<file path="config.mk">
export PLATFORM = ihp-sg13g2
export DESIGN_NAME = nb_force_router
export DESIGN_NICKNAME = d
export VERILOG_FILES = /design/src/rtl/nb_force_router.sv
export SDC_FILE = /design/constraint.sdc
export NUM_CORES = 2
export LEC_CHECK = 0
export BUFFER_PORTS_ARGS = -buffer_cell sg13g2_buf_2
export CAP_MARGIN = 0
export CORE_AREA = 18 18 793 796
export DETAILED_ROUTE_END_ITERATION = 10
export DIE_AREA = 0 0 811 814
export PLACE_DENSITY = 0.76
export REMOVE_ABC_BUFFERS = 1
export SLEW_MARGIN = 15
export SYNTH_ARGS = -nofsm -noshare
export SYNTH_HDL_FRONTEND = slang
export SYNTH_SLANG_ARGS = --single-unit
</file>
<file path="constraint.sdc">
create_clock -name clk -period 2 [get_ports clk]
set_input_delay 0.1 -clock clk [delete_from_list [all_inputs] [get_ports clk]]
set_output_delay 0.1 -clock clk [all_outputs]
set_load 0.05 [all_outputs]
</file>
<file path="src/rtl/nb_force_router.sv">
// Neighbour-force router: drops home-cell entries, buffers the rest in a show-ahead FIFO,
// raises early back-pressure, and reports when a phase has fully drained.
//
// Drain FSM states:
//   state        | meaning
//   ST_RUN       | normal streaming, no phase end pending
//   ST_WAIT      | flushing the evaluation pipeline, 32-cycle down-counter running
//   ST_EMPTY_CHK | waiting for FIFO empty with no write before reporting drained
module nb_force_router #(
   parameter int CELL_ID_WIDTH       = 3,
   parameter int PARTICLE_ADDR_WIDTH = 7,
   parameter int HOME_CELL_X         = 0,
   parameter int HOME_CELL_Y         = 0,
   parameter int HOME_CELL_Z         = 0,
   parameter int FIFO_DEPTH          = 32,
   parameter int ALMOST_FULL_MARGIN  = 8,
   localparam int ID_W               = 3*CELL_ID_WIDTH + PARTICLE_ADDR_WIDTH
) (
   input  logic             clk,
   input  logic             rst,
   input  logic [ID_W-1:0]  in_nb_id,
   input  logic [95:0]      in_nb_force,
   input  logic             in_nb_valid,
   input  logic             in_phase_end,
   output logic [ID_W-1:0]  out_id,
   output logic [95:0]      out_force,
   output logic             out_valid,
   input  logic             out_ready,
   output logic             out_almost_full,
   output logic             out_drained,
   output logic             out_overflow,
   output logic [15:0]      out_drop_count
);

   localparam int AW      = $clog2(FIFO_DEPTH);
   localparam int PW      = AW + 1;
   localparam int ENTRY_W = ID_W + 96;
   localparam logic [5:0] WAIT_LOAD = 6'd31;

   typedef enum logic [1:0] {
      ST_RUN       = 2'd0,
      ST_WAIT      = 2'd1,
      ST_EMPTY_CHK = 2'd2
   } drain_state_t;

   logic [ENTRY_W-1:0]        mem [FIFO_DEPTH];
   logic [PW-1:0]             wr_ptr, rd_ptr;
   logic [PW-1:0]             wr_ptr_nxt, rd_ptr_nxt, occ_nxt;
   logic [31:0]               free_nxt;
   logic [CELL_ID_WIDTH-1:0]  cell_x, cell_y, cell_z;
   logic                      is_home;
   logic                      fifo_empty, fifo_full;
   logic                      pop, wr_en, drop;
   logic                      almost_full_q, overflow_q, drained_q;
   logic [15:0]               drop_count_q;

   drain_state_t              state, state_nxt;
   logic [5:0]                wait_cnt, wait_cnt_nxt;
   logic                      drained_nxt;

   assign cell_x = in_nb_id[ID_W-1 -: CELL_ID_WIDTH];
   assign cell_y = in_nb_id[ID_W-1-CELL_ID_WIDTH -: CELL_ID_WIDTH];
   assign cell_z = in_nb_id[PARTICLE_ADDR_WIDTH +: CELL_ID_WIDTH];

   assign is_home = (cell_x == CELL_ID_WIDTH'(HOME_CELL_X)) &&
                    (cell_y == CELL_ID_WIDTH'(HOME_CELL_Y)) &&
                    (cell_z == CELL_ID_WIDTH'(HOME_CELL_Z));

   assign fifo_empty = (wr_ptr == rd_ptr);
   assign fifo_full  = (wr_ptr[AW] != rd_ptr[AW]) && (wr_ptr[AW-1:0] == rd_ptr[AW-1:0]);

   // A pop at full frees the slot this same cycle, so a concurrent write is still accepted.
   assign pop   = !fifo_empty && out_ready;
   assign wr_en = in_nb_valid && !is_home && (!fifo_full || pop);
   assign drop  = in_nb_valid && !is_home && fifo_full && !pop;

   assign wr_ptr_nxt = wr_ptr + PW'(wr_en);
   assign rd_ptr_nxt = rd_ptr + PW'(pop);
   assign occ_nxt    = wr_ptr_nxt - rd_ptr_nxt;
   assign free_nxt   = 32'(FIFO_DEPTH) - 32'(occ_nxt);

   always_ff @(posedge clk) begin
      if (wr_en) begin
         mem[wr_ptr[AW-1:0]] <= {in_nb_id, in_nb_force};
      end
   end

   always_ff @(posedge clk) begin
      if (rst) begin
         wr_ptr        <= '0;
         rd_ptr        <= '0;
         almost_full_q <= 1'b0;
         overflow_q    <= 1'b0;
         drop_count_q  <= '0;
      end else begin
         wr_ptr        <= wr_ptr_nxt;
         rd_ptr        <= rd_ptr_nxt;
         almost_full_q <= (free_nxt <= 32'(ALMOST_FULL_MARGIN));
         if (drop) begin
            overflow_q <= 1'b1;
            if (drop_count_q != 16'hFFFF) begin
               drop_count_q <= drop_count_q + 16'd1;
            end
         end
      end
   end

   always_ff @(posedge clk) begin
      if (rst) begin
         state     <= ST_RUN;
         wait_cnt  <= '0;
         drained_q <= 1'b0;
      end else begin
         state     <= state_nxt;
         wait_cnt  <= wait_cnt_nxt;
         drained_q <= drained_nxt;
      end
   end

   // A new phase end always wins, restarting the pipeline flush window.
   always_comb begin
      state_nxt    = state;
      wait_cnt_nxt = wait_cnt;
      drained_nxt  = 1'b0;
      case (state)
         ST_RUN: begin
            if (in_phase_end) begin
               state_nxt    = ST_WAIT;
               wait_cnt_nxt = WAIT_LOAD;
            end
         end
         ST_WAIT: begin
            if (in_phase_end) begin
               wait_cnt_nxt = WAIT_LOAD;
            end else if (wait_cnt == 6'd0) begin
               state_nxt = ST_EMPTY_CHK;
            end else begin
               wait_cnt_nxt = wait_cnt - 6'd1;
            end
         end
         ST_EMPTY_CHK: begin
            if (in_phase_end) begin
               state_nxt    = ST_WAIT;
               wait_cnt_nxt = WAIT_LOAD;
            end else if (fifo_empty && !wr_en) begin
               state_nxt   = ST_RUN;
               drained_nxt = 1'b1;
            end
         end
         default: begin
            state_nxt = ST_RUN;
         end
      endcase
   end

   assign out_valid          = !fifo_empty;
   assign {out_id, out_force} = mem[rd_ptr[AW-1:0]];
   assign out_almost_full    = almost_full_q;
   assign out_overflow       = overflow_q;
   assign out_drop_count     = drop_count_q;
   assign out_drained        = drained_q;

endmodule

</file>
==> flow_metrics.tcl <==
set metrics [dict create \
    internal_power_mw 165 \
    power_switching_mw 32.7 \
    status "complete, but fails checks" \
    core_mm2 0.600 \
    dr.pass1.iters 5 \
    wl_per_cell_um 40.2 \
    fmax_mhz 440 \
    finalMaxSlewViolations 0 \
    vias 95253 \
    cts-root-buf "buf_16" \
    dr_wl_metal3_um 287000 \
    vias_per_cell 6.08 \
    drv_fanout 4 \
    power_frac_clock_pct 38.2 \
    pre_cts_slack_ns -0.392 \
    synth_seq_area_share_pct 59.3 \
    setup_viol 702 \
    antenna_left 0 \
    hold_viol 0 \
    n_tap_cell 0 \
    drt-metal2-wl_um 332000 \
    p_leak_nw 16700 \
    clkTransAtPathRegs_ns 0.03 \
    layout_setup_ws_ns -0.273 \
    skew_ns 0.0200 \
    ys.flop_type "dfrbpq_1" \
    hold_path.startpoint "in_nb_force[67]" \
    dp_hpwl_um 454000 \
    r2r_start "rd_ptr[2]" \
    maxCapViolCount 0 \
    grt_overflow_total 0 \
    worst-path-max-fanout 6 \
    totalWireLength_um 629000 \
    antenna_found_initial 24 \
    tightest_slew_ns 0.441 \
    globalRouteTotalUtil_pct 11.8 \
    hold_class "in2reg" \
    period_minus_slack_ns 2.27 \
    ys_seq_elements 3623 \
    peakVddDrop_mv 12.7 \
    syn_area_per_cell_um2 30.2 \
    fp.dieW_um 811 \
    required_ns 2.44 \
    rsz0062_at_grt "true" \
    row_count 205 \
    end_kind "flip-flop" \
    violations "max-fanout violations, negative setup slack" \
    drive_gt1_share_pct 15.8 \
    syn_inst 9931 \
    initial_core_util_pct 49.9 \
    wl_metal4_um 9980 \
    seq_area_mm2 0.177 \
    first_global_vias 104368 \
    criticalPathCategory "in2reg" \
    grt_max_degree 17 \
    port_buffers 248 \
    htree_levels 7 \
    clk_latency_ns 0.55 \
    yosys_warnings 1 \
    netlist_area_mm2 0.300 \
    fillers 23827 \
    switching_share_pct 16.5 \
    die-height_um 814 \
    gp_congestion 0.461 \
    arrival_ns 2.71 \
    drc_errors 0 \
    num-nets-final 15727 \
    start_kind "primary input" \
    multi_input_area_mm2 0.113 \
    clockBufferDepth 5 \
    cts_tree "built" \
    max_slew_margin_pct 82.4 \
    ioPinCount 249 \
    seqPwrFrac_pct 52.6 \
    clock_sinks 3623 \
    grt_pass1_wl_um 896000 \
    drtIter0Drc 4600 \
    p_comb_share_pct 9.1 \
    period_share_pct 114 \
    fin_hold_ws_ns 0.184 \
    yosysUniqueCellTypes 36 \
    area_growth_pct 32.5 \
    critPathLaunch "in_nb_id[8]" \
    die-area_mm2 0.660 \
    p_per_area_mw_per_mm2 498 \
    numCtsBuffers 651 \
]
[worst max-delay path, cell delays in order]
cell and delay (ns):
dlygate4sd3_1 0.36, buf_2 0.16, nor4_1 0.20, buf_2 0.13, nand3_1 0.18, buf_4 0.17
nand2_1 0.09, o21ai_1 0.10, a221oi_1 0.22, buf_1 0.13, nor4_1 0.04, or4_1 0.29
buf_2 0.12, a21oi_1 0.09, nor4_2 0.06, nor4_2 0.16, a21o_1 0.11
[registers in the layout, indices dropped and copies added (netlist names)]
register / count
mem: 3584
out_almost_full: 1
out_drained: 1
out_drop_count: 16
out_overflow: 1
rd_ptr: 6
state: 2
wait_cnt: 6
wr_ptr: 6
[power groups by stage]
stage	Clock [mW]	Combinational, mW	Sequential, mW
2_1_floorplan	0	14.6	104
3_3_place_gp	0	14.5	105
3_5_place_dp	0	14.6	105
4_1_cts	75.6	16.8	104
5_1_grt	78.4	19.0	104
6_report	75.6	18.0	104
[per-layer routing]
metal   share of wire, %  vias up  GRT usage [%]
Metal1                 -    49045              -
Metal5             0.060        -              0
Metal3                46     1202           20.2
Metal4               1.6       53          0.172
Metal2                53    44953           27.6
[what timing repair did]
item	CTS	global route
pin swaps	20	31
hold buffers	156	1
endpoints found under the setup margin	938	2537
gates resized for setup	1221	426
setup buffers	78	153
endpoints found under the hold margin	3007	5
[cell families (layout without fill, tap and decap cells)]
| family | Yosys count | count (layout) | share of synthesized area, % |
|---|---|---|---|
| buf+inv | 1211 | 3326 | 3.20 |
| other cells | 1 | 3624 | 0.00242 |
| simple gates | 196 | 196 | 0.578 |
| flops | 3623 | 3623 | 59.3 |
| xor+xnor | 35 | 35 | 0.170 |
| mux | 4815 | 4815 | 36.6 |
| compound gates | 50 | 50 | 0.173 |
[per-stage QoR]
| step | util [%] | instances | TNS (ns) | total power, mW | instance area, um2 |
|---|---|---|---|---|---|
| floorplan | - | 12355 | - | 119 | 316000 |
| global placement | 57.7 | 14585 | -576.70 | 119 | 347000 |
| detailed placement | 57.7 | 14586 | -551.01 | 119 | 347000 |
| CTS | 65.1 | 15528 | -39.48 | 196 | 391000 |
| global route | 66.1 | 15669 | -231.98 | 202 | 397000 |
| finish | 66.1 | 15669 | -32.29 | 198 | 397000 |
[synth_stat cells, drive strengths merged, types with 6 or more instances]
library cell | number | share of area [%]
mux2 | 3696 | 22
dfrbpq | 3623 | 59
buf | 1198 | 3.2
mux4 | 1119 | 14
nor2 | 74 | 0.18
nand2 | 26 | 0.063
a21oi | 25 | 0.079
xnor2 | 21 | 0.10
nand3 | 16 | 0.048
xor2 | 14 | 0.068
inv | 13 | 0.024
nor2b | 13 | 0.039
nor3 | 13 | 0.039
o21ai | 13 | 0.039
nor4 | 12 | 0.055
and2 | 10 | 0.030
nand2b | 9 | 0.027
a221oi | 7 | 0.034
nand4 | 7 | 0.025
nand3b | 6 | 0.025
[cell usage in the layout (no fill, tap or decap), drive strengths merged]
cell type and n:
mux2 3696, tiehi 3623, dfrbpq 3623, buf 3156
mux4 1119, dlygate4sd3 157, nor2 74, nand2 26
a21oi 25, xnor2 21, nand3 16, xor2 14
o21ai 13, nor2b 13, inv 13, nor3 13
nor4 12, and2 10, nand2b 9, nand4 7
a221oi 7, nand3b 6, and3 4, a21o 3
or4 2, or3 2, a22oi 2, antennanp 1
and4 1, or2 1
[layout make-up]
type	instances	area share [%]
repair buffers	2602	12.1
tie cells	3623	6.62
diodes	1	0.00137
inverters	13	0.0192
clock buffers	711	8.12
flip-flops and latches	3623	44.7
multi-input cells	5096	28.4
[final timing paths]
check                    end  slack (ns)  depth (start not counted)
max          out_almost_full       -0.27                         17
min               mem[9][67]        0.18                          3
max reg2reg  out_almost_full       -0.23                         15
min reg2reg      wait_cnt[3]        0.30                          2
Note: power is estimated with default switching activity, not from simulation.
